The PDK used here is IHP SG13G2 with a modified .lib file: the timing, capacitance and power values were changed, while the .lef, .gds and wire RC files are unchanged. All results below are for the modified .lib, and differ from what the original PDK gives.

$ cat config.mk
export PLATFORM = ihp-sg13g2
export DESIGN_NAME = sd_host_regbank
export DESIGN_NICKNAME = d
export VERILOG_FILES = /design/src/rtl/sd_host_regbank.sv
export SDC_FILE = /design/constraint.sdc
export NUM_CORES = 2
export LEC_CHECK = 0
export ABC_AREA = 1
export BUFFER_PORTS_ARGS = -buffer_cell sg13g2_buf_2
export CORE_MARGIN = 22
export CORE_UTILIZATION = 61
export CTS_CLUSTER_DIAMETER = 50
export DETAILED_ROUTE_END_ITERATION = 7
export LIB_FILES = /design/modified/sg13g2_stdcell_typ_1p20V_25C.lib
export PLACE_DENSITY_LB_ADDON = 0.15
export SLEW_MARGIN = 20
export SYNTH_ARGS = -nofsm -noshare
export SYNTH_HDL_FRONTEND = slang
export SYNTH_SLANG_ARGS = --single-unit
$ cat constraint.sdc
create_clock -name clk -period 39.1 [get_ports clk]
set_input_delay 1.955 -clock clk [delete_from_list [all_inputs] [get_ports clk]]
set_output_delay 1.955 -clock clk [all_outputs]
set_load 0.005 [all_outputs]
$ cat src/rtl/sd_host_regbank.sv
// SD host controller register bank: CPU req/ack access, hardware update
// port, read-only masking, W1C interrupt status with enables, soft reset.
module sd_host_regbank #(
    parameter int                    DATA_WIDTH    = 32,
    parameter int                    ADDR_WIDTH    = 5,
    parameter int                    NUM_REGS      = 28,
    parameter logic [NUM_REGS-1:0]   RO_MASK       = 28'h00F00F0,
    parameter int                    INT_STAT_ADDR = 12,
    parameter int                    INT_STEN_ADDR = 13,
    parameter int                    INT_SGEN_ADDR = 14,
    parameter int                    SRST_ADDR     = 11,
    parameter int                    SRST_BIT      = 24
) (
    input  logic                           clk,
    input  logic                           reset,
    input  logic                           req,
    input  logic                           rw,
    input  logic [ADDR_WIDTH-1:0]          addr,
    input  logic [DATA_WIDTH-1:0]          data_in,
    output logic [DATA_WIDTH-1:0]          data_out,
    output logic                           ack,
    output logic                           addr_err,
    input  logic                           hw_we,
    input  logic [ADDR_WIDTH-1:0]          hw_addr,
    input  logic [DATA_WIDTH-1:0]          hw_data,
    input  logic [DATA_WIDTH-1:0]          evt_set,
    output logic                           irq,
    output logic [NUM_REGS*DATA_WIDTH-1:0] regs_flat
);

    typedef enum logic [1:0] {
        IDLE = 2'd0,
        ACK  = 2'd1,
        WAIT = 2'd2
    } state_t;

    localparam logic [ADDR_WIDTH:0] NREG = (ADDR_WIDTH+1)'(NUM_REGS);

    state_t                state;
    logic [DATA_WIDTH-1:0] regs [NUM_REGS];
    logic [DATA_WIDTH-1:0] nxt  [NUM_REGS];

    logic                  accept;
    logic                  in_range;
    logic                  ro;
    logic                  cpu_wr;
    logic                  srst_hit;
    logic [DATA_WIDTH-1:0] rd_val;

    assign accept   = (state == IDLE) && req;
    assign in_range = {1'b0, addr} < NREG;
    assign ro       = in_range && RO_MASK[addr];
    assign cpu_wr   = accept && !rw && in_range && !ro;
    assign srst_hit = cpu_wr && (addr == ADDR_WIDTH'(SRST_ADDR))
                      && data_in[SRST_BIT];
    assign rd_val   = in_range ? regs[addr] : '0;

    // Priority, lowest first: CPU write/soft reset, hw write, event set.
    always_comb begin
        for (int i = 0; i < NUM_REGS; i++) begin
            nxt[i] = regs[i];
            if (srst_hit && !RO_MASK[i]) begin
                nxt[i] = '0;
            end else if (cpu_wr && addr == ADDR_WIDTH'(i)) begin
                if (i == INT_STAT_ADDR)
                    nxt[i] = regs[i] & ~data_in;
                else
                    nxt[i] = data_in;
            end
            if (hw_we && hw_addr == ADDR_WIDTH'(i))
                nxt[i] = hw_data;
            if (i == INT_STAT_ADDR)
                nxt[i] = nxt[i] | (evt_set & regs[INT_STEN_ADDR]);
        end
    end

    always_ff @(posedge clk or posedge reset) begin
        if (reset) begin
            for (int i = 0; i < NUM_REGS; i++)
                regs[i] <= '0;
        end else begin
            for (int i = 0; i < NUM_REGS; i++)
                regs[i] <= nxt[i];
        end
    end

    always_ff @(posedge clk or posedge reset) begin
        if (reset) begin
            irq <= 1'b0;
        end else begin
            irq <= |(regs[INT_STAT_ADDR] & regs[INT_SGEN_ADDR]);
        end
    end

    always_ff @(posedge clk or posedge reset) begin
        if (reset) begin
            state    <= IDLE;
            ack      <= 1'b0;
            addr_err <= 1'b0;
            data_out <= '0;
        end else begin
            case (state)
                IDLE: begin
                    ack <= 1'b0;
                    if (req) begin
                        state    <= ACK;
                        ack      <= 1'b1;
                        addr_err <= !in_range || (!rw && ro);
                        if (rw)
                            data_out <= rd_val;
                    end
                end
                ACK: begin
                    ack   <= 1'b0;
                    state <= WAIT;
                end
                WAIT: begin
                    ack <= 1'b0;
                    if (!req)
                        state <= IDLE;
                end
                default: begin
                    ack   <= 1'b0;
                    state <= IDLE;
                end
            endcase
        end
    end

    always_comb begin
        regs_flat = '0;
        for (int i = 0; i < NUM_REGS; i++)
            regs_flat[i*DATA_WIDTH +: DATA_WIDTH] = regs[i];
    end

endmodule

$ cat ihp-sg13g2_excerpts/config.mk
# From ihp-sg13g2/config.mk (excerpt)
# The design's config.mk overrides what is set with ?=.
export DONT_USE_CELLS += \
sg13g2_lgcp_1 \
sg13g2_sighold \
sg13g2_slgcp_1 \
sg13g2_dfrbp_2
export IO_PLACER_V ?= Metal2
export IO_PLACER_H ?= Metal3
export MIN_ROUTING_LAYER    ?= Metal2
export MAX_ROUTING_LAYER    ?= Metal5
$ cat ihp-sg13g2_excerpts/tech.lef
# From ihp-sg13g2/lef/sg13g2_tech.lef (excerpt)
LAYER Metal2
  TYPE ROUTING ;
  DIRECTION VERTICAL ;
  PITCH 0.48 ;
  WIDTH 0.20 ;
END Metal2
LAYER Metal3
  TYPE ROUTING ;
  DIRECTION HORIZONTAL ;
  PITCH 0.42 ;
  WIDTH 0.20 ;
END Metal3
LAYER Metal4
  TYPE ROUTING ;
  DIRECTION VERTICAL ;
  PITCH 0.48 ;
  WIDTH 0.20 ;
END Metal4
LAYER Metal5
  TYPE ROUTING ;
  DIRECTION HORIZONTAL ;
  PITCH 0.42 ;
  WIDTH 0.20 ;
END Metal5
# From ihp-sg13g2/lef/sg13g2_stdcell.lef (excerpt)
SITE CoreSite
  CLASS CORE ;
  SIZE 0.48 BY 3.78 ;
END CoreSite
$ cat ihp-sg13g2_excerpts/setRC.tcl
# From ihp-sg13g2/setRC.tcl (excerpt)
# Resistance in kohm and capacitance in pF, per um of wire. Final timing uses extracted values instead.
set_layer_rc -layer Metal2 -resistance 2.53519E-03 -capacitance 1.69121E-04
set_layer_rc -layer Metal3 -resistance 1.54329E-03 -capacitance 1.82832E-04
set_layer_rc -layer Metal4 -resistance 6.31424E-04 -capacitance 1.66454E-04
set_layer_rc -layer Metal5 -resistance 6.84051E-04 -capacitance 8.57431E-05
set_wire_rc -signal -resistance 2.07259E-03 -capacitance 1.73072E-04
set_wire_rc -clock -resistance 2.48603E-03 -capacitance 1.44812E-04
$ cat ihp-sg13g2_excerpts/modified/cells.lib
/* Modified .lib (not the original IHP SG13G2 values) */
/* An excerpt, not the whole library; the values are the modified ones that the flow read. It holds,
   for a selection of cell families, the type with the most total area after synthesis. Some cells
   of the worst setup path after layout are included. Some of that path's arcs have their delay
   table, with only the index points near the path's slews and loads. Further tables are examples,
   with their first few index points only. Everything else is left out. */
/* /design/modified/sg13g2_stdcell_typ_1p20V_25C.lib (modified) */
library (sg13g2_stdcell_typ_1p20V_25C) {
  delay_model : table_lookup;
  capacitive_load_unit (1,pf);
  leakage_power_unit : "1pW";
  time_unit : "1ns";
  voltage_unit : "1V";
  input_threshold_pct_fall : 50;
  input_threshold_pct_rise : 50;
  nom_voltage : 1.2;
  output_threshold_pct_fall : 50;
  output_threshold_pct_rise : 50;
  slew_lower_threshold_pct_fall : 20;
  slew_lower_threshold_pct_rise : 20;
  slew_upper_threshold_pct_fall : 80;
  slew_upper_threshold_pct_rise : 80;
  power_lut_template (POWER_7x7ds1) {
    variable_1 : input_transition_time;
    variable_2 : total_output_net_capacitance;
  }
  lu_table_template (TIMING_DELAY_7x7ds1) {
    variable_1 : input_net_transition;
    variable_2 : total_output_net_capacitance;
  }
  power_lut_template (passive_POWER_7x1ds1) {
    variable_1 : input_transition_time;
  }
  cell (sg13g2_a21oi_1) {
    area : 9.072;
    pin (Y) {
      direction : "output";
      function : "!((A1*A2)+B1)";
      timing () {
        related_pin : "A1";
        timing_sense : negative_unate;
        timing_type : combinational;
        cell_rise (TIMING_DELAY_7x7ds1) {
          index_1 ("0.0186, 0.0966");
          index_2 ("0.001, 0.0234, 0.039");
          values ( \
            "0.0417501, 0.159046, 0.239175", \
            "0.0646565, 0.187934, 0.268441" \
          );
        }
      }
    }
    pin (A1) {
      direction : "input";
      capacitance : 0.00382768;
    }
    pin (A2) {
      direction : "input";
      capacitance : 0.00387285;
    }
    pin (B1) {
      direction : "input";
      capacitance : 0.00365543;
    }
  }
  cell (sg13g2_a22oi_1) {
    area : 10.8486;
    cell_leakage_power : 144.42;
    pin (Y) {
      direction : "output";
      function : "!((A1*A2)+(B1*B2))";
    }
    pin (A1) {
      direction : "input";
      capacitance : 0.00394158;
    }
    pin (A2) {
      direction : "input";
      capacitance : 0.00393153;
    }
    pin (B1) {
      direction : "input";
      capacitance : 0.00385809;
    }
    pin (B2) {
      direction : "input";
      capacitance : 0.00382955;
    }
  }
  cell (sg13g2_and2_1) {
    area : 9.072;
    cell_leakage_power : 121.097;
    pin (X) {
      direction : "output";
      function : "(A*B)";
      timing () {
        related_pin : "B";
        timing_sense : positive_unate;
        timing_type : combinational;
        cell_fall (TIMING_DELAY_7x7ds1) {
          index_1 ("0.0966, 0.174");
          index_2 ("0.001, 0.0234");
          values ( \
            "0.0739981, 0.117813", \
            "0.0918551, 0.136694" \
          );
        }
      }
    }
    pin (A) {
      direction : "input";
      capacitance : 0.00269511;
    }
    pin (B) {
      direction : "input";
      capacitance : 0.00268829;
    }
  }
  cell (sg13g2_buf_1) {
    area : 7.2576;
    cell_leakage_power : 145.618;
    pin (X) {
      direction : "output";
      function : "A";
    }
    pin (A) {
      direction : "input";
      capacitance : 0.00312348;
    }
  }
  cell (sg13g2_buf_2) {
    area : 9.072;
    pin (X) {
      direction : "output";
      function : "A";
      timing () {
        related_pin : "A";
        timing_sense : positive_unate;
        timing_type : combinational;
        cell_fall (TIMING_DELAY_7x7ds1) {
          index_1 ("0.0186, 0.0966");
          index_2 ("0.001, 0.0468, 0.078");
          values ( \
            "0.0427334, 0.0857976, 0.110394", \
            "0.0681301, 0.112104, 0.13676" \
          );
        }
      }
    }
    pin (A) {
      direction : "input";
      capacitance : 0.00361458;
    }
  }
  cell (sg13g2_dfrbpq_1) {
    area : 48.9888;
    cell_leakage_power : 571.778;
    pin (Q) {
      direction : "output";
      function : "IQ";
      timing () {
        related_pin : "CLK";
        timing_sense : non_unate;
        timing_type : rising_edge;
        cell_rise (TIMING_DELAY_7x7ds1) {
          index_1 ("0.0186, 0.0966");
          index_2 ("0.001, 0.0234, 0.039");
          values ( \
            "0.115671, 0.163951, 0.196005", \
            "0.143473, 0.192179, 0.224319" \
          );
        }
      }
    }
    pin (CLK) {
      direction : "input";
      capacitance : 0.00360058;
      internal_power () {
        rise_power (passive_POWER_7x1ds1) {
          index_1 ("0.0186, 0.0966, 0.174");
          values ( \
            "0.0058548, 0.00565007, 0.00566406" \
          );
        }
      }
    }
    pin (D) {
      direction : "input";
      capacitance : 0.00184551;
    }
    pin (RESET_B) {
      direction : "input";
      capacitance : 0.00661266;
    }
    ff (IQ,IQN) {
      clear : "RESET_B'";
      clocked_on : "CLK";
      next_state : "D";
    }
  }
  cell (sg13g2_inv_1) {
    area : 5.4432;
    cell_leakage_power : 47.8824;
    pin (Y) {
      direction : "output";
      function : "!(A)";
      timing () {
        related_pin : "A";
        timing_sense : negative_unate;
        timing_type : combinational;
        cell_rise (TIMING_DELAY_7x7ds1) {
          index_1 ("0.0186, 0.0966");
          index_2 ("0.001, 0.0234");
          values ( \
            "0.0189195, 0.0781051", \
            "0.0366467, 0.117189" \
          );
        }
      }
    }
    pin (A) {
      direction : "input";
      capacitance : 0.00326889;
    }
  }
  cell (sg13g2_mux2_1) {
    area : 18.144;
    cell_leakage_power : 187.218;
    pin (X) {
      direction : "output";
      function : "(!S*A0)+(S*A1)";
      timing () {
        related_pin : "A0";
        timing_sense : positive_unate;
        timing_type : combinational;
        cell_rise (TIMING_DELAY_7x7ds1) {
          index_1 ("0.0186, 0.0966, 0.174");
          index_2 ("0.001, 0.0234");
          values ( \
            "0.0443246, 0.0839456", \
            "0.0642493, 0.104057", \
            "0.0778078, 0.118117" \
          );
        }
      }
    }
    pin (A0) {
      direction : "input";
      capacitance : 0.00336447;
    }
    pin (A1) {
      direction : "input";
      capacitance : 0.00349038;
    }
    pin (S) {
      direction : "input";
      capacitance : 0.00611088;
    }
  }
  cell (sg13g2_nand2_1) {
    area : 7.2576;
    cell_leakage_power : 60.9342;
    pin (Y) {
      direction : "output";
      function : "!(A*B)";
      timing () {
        related_pin : "A";
        timing_sense : negative_unate;
        timing_type : combinational;
        cell_fall (TIMING_DELAY_7x7ds1) {
          index_1 ("0.0186, 0.0966, 0.174");
          index_2 ("0.001, 0.0234");
          values ( \
            "0.0283403, 0.116693", \
            "0.0497553, 0.155663", \
            "0.0618263, 0.189126" \
          );
        }
      }
      internal_power () {
        related_pin : "B";
        rise_power (POWER_7x7ds1) {
          index_1 ("0.0186, 0.0966, 0.174");
          index_2 ("0.001, 0.0234, 0.039");
          values ( \
            "0.00170715, 0.00183627, 0.00181467", \
            "0.00157364, 0.00171714, 0.00172169", \
            "0.00167546, 0.00166317, 0.00169565" \
          );
        }
      }
    }
    pin (A) {
      direction : "input";
      capacitance : 0.00331882;
    }
    pin (B) {
      direction : "input";
      capacitance : 0.00342484;
    }
  }
  cell (sg13g2_nor2_1) {
    area : 7.2576;
    cell_leakage_power : 62.1926;
    pin (Y) {
      direction : "output";
      function : "!(A+B)";
      timing () {
        related_pin : "A";
        timing_sense : negative_unate;
        timing_type : combinational;
        cell_rise (TIMING_DELAY_7x7ds1) {
          index_1 ("0.0186, 0.0966, 0.174");
          index_2 ("0.0234, 0.039, 0.0648");
          values ( \
            "0.167729, 0.254815, 0.398553", \
            "0.197919, 0.285297, 0.429617", \
            "0.22426, 0.312753, 0.457167" \
          );
        }
      }
    }
    pin (A) {
      direction : "input";
      capacitance : 0.0031319;
    }
    pin (B) {
      direction : "input";
      capacitance : 0.00300663;
    }
  }
  cell (sg13g2_o21ai_1) {
    area : 9.072;
    cell_leakage_power : 94.98;
    pin (Y) {
      direction : "output";
      function : "!((A1+A2)*B1)";
      timing () {
        related_pin : "A1";
        timing_sense : negative_unate;
        timing_type : combinational;
        cell_fall (TIMING_DELAY_7x7ds1) {
          index_1 ("0.0966, 0.174, 0.3294");
          index_2 ("0.001, 0.0234, 0.039");
          values ( \
            "0.0702837, 0.169493, 0.232066", \
            "0.0862906, 0.198046, 0.263091", \
            "0.107011, 0.244367, 0.316753" \
          );
        }
      }
      internal_power () {
        related_pin : "B1";
        rise_power (POWER_7x7ds1) {
          index_1 ("0.0186, 0.0966, 0.174");
          index_2 ("0.001, 0.0234, 0.039");
          values ( \
            "0.00107021, 0.00139475, 0.00138993", \
            "0.000973288, 0.00124559, 0.00127022", \
            "0.00106699, 0.00115418, 0.00124035" \
          );
        }
      }
    }
    pin (A1) {
      direction : "input";
      capacitance : 0.00407958;
    }
    pin (A2) {
      direction : "input";
      capacitance : 0.00404213;
    }
    pin (B1) {
      direction : "input";
      capacitance : 0.00388365;
    }
  }
  cell (sg13g2_or2_1) {
    area : 9.072;
    cell_leakage_power : 79.2775;
    pin (X) {
      direction : "output";
      function : "(A+B)";
      timing () {
        related_pin : "A";
        timing_sense : positive_unate;
        timing_type : combinational;
        cell_rise (TIMING_DELAY_7x7ds1) {
          index_1 ("0.0186, 0.0966, 0.174");
          index_2 ("0.001, 0.0234, 0.039");
          values ( \
            "0.0343837, 0.074628, 0.101122", \
            "0.0570535, 0.0976171, 0.124144", \
            "0.0716732, 0.112767, 0.139268" \
          );
        }
      }
    }
    pin (A) {
      direction : "input";
      capacitance : 0.00306125;
    }
    pin (B) {
      direction : "input";
      capacitance : 0.00284843;
    }
  }
}
The following results are with the modified .lib, not the original.
---- Word level (Yosys, flattened, before mapping) ----
Memories as Yosys holds them, arrays and structs flattened.
Index checks and enable logic that the tools add are counted.
operators by class
  $add $sub $neg .......................... 0
  multipliers ............................. 0
  divide/modulo/power cells ............... 0
  order comparisons ....................... 3
  equality and inequality tests ........... 58
  shift operators ......................... 0
  muxes and demuxes ....................... 86
  bitwise logic cells ..................... 6
  reductions and logical operators ........ 101
operator list
  kind                                                       number
  2-to-1 mux 32 bit                                          79
  binary-select mux 32 bit (select 5 bit)                    1
  == test 5 bit (second input constant)                      24
  AND 32 bit                                                 3
  == test 5 x 4 -> 1 bit (second input constant)             16
  logical AND 1 bit                                          63
  nonzero test 3 bit                                         19
  == test 5 x 3 -> 1 bit (second input constant)             8
  NOT 32 bit                                                 1
  OR 32 bit                                                  1
  OR reduction 32 bit                                        1
  == test 5 x 2 -> 1 bit (second input constant)             4
  nonzero test 2 bit                                         8
  == test 5 x 1 -> 1 bit (second input constant)             2
  logical NOT 5 bit                                          2
  greater-or-equal comparator 6 bit (second input constant)  1
  < comparator 5 x 6 -> 1 bit (second input constant)        1
  NOT 5 -> 6 bit                                             1
  case mux 2 bit (3 select lines)                            1
  < comparator 5 bit (second input constant)                 1
  2-to-1 mux 2 bit                                           2
  != test 2 bit (second input constant)                      2
  AND reduction 2 bit                                        2
  logical NOT 1 bit                                          3
  6 further kinds                                            8
word-level totals
  flip-flop bits (word level) ............. 933
  latch bits .............................. 0
  RAM bits ................................ 0
  memory bits (read-only) ................. 32
  bits of input ports ..................... 111
  output and inout bits ................... 931
  logic and storage cells ................. 288
  memories kept ........................... 1
memory list
  name             words  width  rd ports  clocked after memory_dff  write ports  line  source
  (no name shown)  32     1      1         0                         0            52    assign ro = in_range && RO_MASK[addr];

---- Logic depth before layout (Yosys ltp) ----
  depth in word-level cells ............... 10
  depth in mapped cells ................... 16
  mapped depth without buffers ............ 10

---- Least setup slack after synthesis ----
Ideal clock, no wire load.
  path type ............................... input -> register
  start ................................... input addr[2]
  end ..................................... register regs (netlist bit regs_flat[424])
  setup time .............................. 87 ps
  arrival ................................. 2,839 ps
  data required time ...................... 39,013 ps
  setup slack ............................. 36,174 ps
  stages on the path ...................... 14
  path buffers ............................ 6
  path through ............................ inv_1 nor2_2 buf_4 mux2_1 buf_4 or4_1 nor3_2 buf_4 buf_8 nor2_1 buf_4 inv_2 buf_8 mux2_1
on the way
  word-level cells in the longest chain between the ends .. 9
RTL lines
  element                                 line  source
  start: declaration                      18    input logic [ADDR_WIDTH-1:0] addr,
  memory (32 x 1 bit)                     -
  2-to-1 mux 1 bit (not written as such)  52
  logical AND 1 bit                       52
  logical NOT 1 bit                       53    assign cpu_wr = accept && !rw && in_range && !ro;
  logical AND 1 bit                       53
  logical AND 1 bit                       54    assign srst_hit = cpu_wr && (addr == ADDR_WIDTH'(SRST_ADDR))
  logical AND 1 bit                       55    && data_in[SRST_BIT];
  2-to-1 mux 32 bit                       62    if (srst_hit && !RO_MASK[i]) begin
  2-to-1 mux 32 bit                       70    if (hw_we && hw_addr == ADDR_WIDTH'(i))
  end signal: indexed assignment          83    regs[i] <= nxt[i];
  end: declaration                        40    logic [DATA_WIDTH-1:0] regs [NUM_REGS];
Several ways; a longest one is shown, not always the timed one. The select of a mux whose other input is x is not followed.
A chain may end at the register's enable or synchronous reset.

---- Worst setup path after layout ----
  start ................................... input addr[1]
  end ..................................... register data_out[16]
on the way
  word-level cells in the longest chain between the ends .. 5
RTL lines
  element                                               line  source
  NOT 5 -> 6 bit (not written as such)                  56    assign rd_val = in_range ? regs[addr] : '0;
  binary-select mux 32 bit (select 5 bit)               56
  2-to-1 mux 32 bit (not written as such) (2 in a row)  56
  2-to-1 mux 32 bit *                                   56
  end signal: assignment                                110   data_out <= rd_val;
  end: declaration                                      20    output logic [DATA_WIDTH-1:0] data_out,
Mark *: on every way between the ends. The rest lies on a longest branch, timed or not. The select of a mux whose other input is x is not followed.

---- The excerpt's cells in the synthesized netlist ----
cells by type
  cell type         number  total area (sq um)
  dfrbpq_1          933     45,706.6
  nand2_1           2,458   17,839.2
  o21ai_1           513     4,653.9
  a22oi_1           313     3,395.6
  nor2_1            449     3,258.7
  buf_1             305     2,213.6
  mux2_1            108     1,959.6
  a21oi_1           188     1,705.5
  buf_2             143     1,297.3
  inv_1             236     1,284.6
  and2_1            74      671.3
  or2_1             7       63.5
  other types (17)  915     10,307.6
  total             6,642   94,356.9

---- Slew, load and delay along the final worst setup path ----
Extracted parasitics: loads include the wires, and delays are computed at the effective capacitance, not at the whole load.
launch
  path type ............................... input -> register
  arrival at the input port ............... 1.9550 ns
arcs
  cell type  timing arc  edge in and out  input wire delay (ns)  input transition (ns)  output load (pF)  arc delay (ns)  output arrival (ns)
  buf_2      A->X        fall->fall       0.0003                 0.0006                 0.0243            0.0584          2.0137
  nor2_1     A->Y        fall->rise       0.0003                 0.0340                 0.0588            0.3708          2.3848
  buf_1      A->X        rise->rise       0.0013                 0.4739                 0.0619            0.2298          2.6159
  buf_1      A->X        rise->rise       0.0039                 0.1795                 0.0683            0.2058          2.8256
  buf_1      A->X        rise->rise       0.0010                 0.1969                 0.0244            0.1246          2.9512
  buf_1      A->X        rise->rise       0.0002                 0.0745                 0.0480            0.1451          3.0965
  buf_1      A->X        rise->rise       0.0012                 0.1402                 0.0293            0.1243          3.2220
  buf_1      A->X        rise->rise       0.0004                 0.0880                 0.0334            0.1210          3.3434
  buf_1      A->X        rise->rise       0.0006                 0.0992                 0.0389            0.1348          3.4788
  buf_1      A->X        rise->rise       0.0010                 0.1146                 0.0409            0.1421          3.6218
  nand2_1    A->Y        rise->fall       0.0003                 0.1203                 0.0045            0.0710          3.6932
  o21ai_1    B1->Y       fall->rise       0.0000                 0.0509                 0.0052            0.0500          3.7431
  o21ai_1    A1->Y       rise->fall       0.0000                 0.0978                 0.0124            0.1208          3.8640
  and2_1     B->X        fall->fall       0.0003                 0.0989                 0.0073            0.0867          3.9510
  a21oi_1    A1->Y       fall->rise       0.0001                 0.0259                 0.0179            0.1327          4.0838
  nand2_1    A->Y        rise->fall       0.0006                 0.1592                 0.0063            0.0888          4.1732
  nand2_1    A->Y        fall->rise       0.0001                 0.0651                 0.0026            0.0382          4.2114
at the end point
  arrival ................................. 4.2114 ns
  data required time ...................... 39.3242 ns
  setup slack ............................. 35.1127 ns

The following results are with the modified .lib, not the original.
==> impl_metrics.ini <==
[run_status]
status = finished with violations
violations = fanout limit

[setup_path]
critPathRequiredTime_ns = 39.32
endpoint_kind = register
crit_slowest_cell = nor2_1
cp-start-kind = input port
crit_fanout = 8
startpoint = addr[1]
cp_data_arrival_time_ns = 4.21
rr_startpoint = state[1]
r2r_setup_slack_ns = 36.81
crit_chain = buf_2, nor2_1, buf_1, buf_1, buf_1, buf_1, buf_1, buf_1, buf_1, buf_1, nand2_1, o21ai_1, o21ai_1, and2_1, a21oi_1, nand2_1, nand2_1
path_buf_inv = 9
critPathKind = input port to register
cpMostUsedCell = buf_1
slowest_delay_ns = 0.37
crit_family = buffers and inverters

[timing]
fmax_mhz = 251
drv_slew = 0
post-route-min-period_ns = 3.99
period_share_pct = 10.2
rsz0062_at_grt = false
drv_fanout = 1
worst_slew_pin_slew_ns = 1.12
skew_ns = 0.0174
setup_tns_ns = 0
hold_viol_final = 0
finalSetupViolCount = 0
slew_headroom_pct = 55.3

[power_and_ir_drop]
p_leak_uw = 4.08
p_per_area_nw_per_um2 = 22.5
irDropWorstVdd_mv = 0.958

[clock_network]
cts_tree = built
clk_latency_ns = 0.32
clk_pin_slew_ns = 0.02
ctsResizeCount = 0
postCtsSetupBuffers = 0
cts.htree.levels = 5
cts_buffers = 187
holdBufCountCts = 0
ctsLongestPathBuffers = 4
cts_root_buffer = buf_16
clock-sinks = 933

[placement]
placed_area_sq_um = 104000
hpwl_mm = 320
numPortBuffers = 1041
dp.cells = 7950
globalplace.congestion = 0.665

[global_routing]
grt.total_usage_pct = 25.6
overflow = 0
top_usage_layer = Metal2
grt_max_degree = 17
grt_use_metal4_pct = 7.60
grtUsagemetal2_pct = 53.2
grt_antenna_before_repair = 1
grt_pass1_vias = 53400
grt_pass1_wl_mm = 523
metal3_usage_pct = 41.5

[floorplanning]
start_util_pct = 61.7
die_w_microns = 437
rows = 103
io_pins = 1042
taps = 0
die-area_sq_um = 191000
die_h_microns = 437
coreArea_sq_um = 153000

[finish]
layoutNonFillerInstCount = 8220
area_growth_pct = 20.4
layout-drive-gt1-share_pct = 17.7
fin_util_pct = 74.2
n_fill_cell = 6990
antenna_cells = 0
fin_area_sq_um = 114000
finalNetCount = 8250

[min_path]
min_from = state[0]
min_path_type = register to register

[run]
maxCapViolCount = 0

[yosys]
syn_area_sq_um = 94400
yosys_warnings = 1
yosysSeqAreaShare_pct = 48.4
syn_nets = 6753
synth.avg_cell_area_sq_um = 14.2
synth_cells = 6642
synth-seq-cells = 933
synth.distinct_cells = 29

[drt]
vias = 59900
drc = 0
antenna_left = 0
wire_per_inst_microns = 48.0
drt_iter0_markers = 7904
via_per_inst = 7.28
drt-total-wl_mm = 395
first_pass_iters = 5
[path summary, 6_finish.rpt]
check | cells past startpoint | end
min reg2reg | 1 | state[0]
max in group asynchronous | 10 | regs_flat[135]
min | 1 | state[0]
min in group asynchronous | 2 | regs_flat[862]
max | 17 | data_out[16]
max reg2reg | 13 | data_out[27]
[layout by cell type, fill, tap and decap left out, types with 202 or more instances in the layout]
master    count
nor2_1      449
buf_1       868
o21ai_1     513
nand3_1     505
buf_2      1071
nand2_1    2458
a22oi_1     313
dfrbpq_1    933
buf_16      202
inv_1       236
[cell families (layout without fill, tap and decap cells)]
| logic type | after synthesis | after routing | synth area share, % |
|---|---|---|---|
| AOI/OAI and AO/OA | 1060 | 1060 | 11.0 |
| buffers and inverters | 864 | 2442 | 8.41 |
| DFF | 933 | 933 | 48.4 |
| muxes | 108 | 108 | 2.08 |
| and+or+nand+nor | 3677 | 3677 | 30.1 |
[metrics by stage]
step / total power [uW] / setup WS (ns) / hold WS [ns]
6_report: 2560 / 35.11 / 0.225
5_1_grt: 2620 / 35.06 / 0.232
4_1_cts: 2510 / 35.28 / 0.225
3_5_place_dp: 1570 / 34.91 / 0.221
3_3_place_gp: 1560 / 34.96 / 0.207
2_1_floorplan: 1230 / 19.09 / 0.198
[power by group]
group	total [uW]	switching, uW	internal, uW
combinational	524	353	171
sequential	1070	216	858
clock	962	441	519
[area by class of cell]
cell class / count / area [sq um] / share of cell area [%]
sequential: 933 / 45700 / 40.2
timing repair buffer: 1909 / 15700 / 13.9
inverter: 263 / 1520 / 1.34
clock inverter: 26 / 221 / 0.195
clock buffer: 244 / 9720 / 8.55
multi-input combinational: 4845 / 40700 / 35.8
[routing by layer]
metal   vias up  wire length (microns)  part of all wire (%)
Metal3     5974                 175000                    44
Metal5        -                  12300                   3.1
Metal1    25400                      -                     -
Metal2    27800                 142000                    36
Metal4      656                  65600                    17
[synthesized netlist by cell type]
library cell  instances  share of area, %
nand2b_1              1            0.0096
dfrbpq_1            933                48
inv_2                16              0.12
buf_8                52               1.3
inv_1               236               1.4
or2_1                 7             0.067
nor3_2                3             0.052
a21oi_1             188               1.8
buf_1               305               2.3
nor2b_1              26              0.25
nand2_1            2458                19
and2_1               74              0.71
nand4_1              43              0.50
or3_1                 5             0.067
nand2_2              19              0.22
buf_4                94               1.4
a22oi_1             313               3.6
nor2_1              449               3.5
mux2_1              108               2.1
or4_1                 2             0.031
buf_16                7              0.34
a21oi_2              20              0.31
nor2_2               71              0.82
nand3_1             505               4.9
a21o_1               26              0.35
buf_2               143               1.4
o21ai_1             513               4.9
inv_4                11              0.13
nor3_1               14              0.13
[flip-flops by register name, summed over array words and instances (netlist names)]
name	flops
ack	1
addr_err	1
data_out	32
irq	1
regs_flat	896
state	2
No activity file was read; power rests on OpenSTA's default activity.
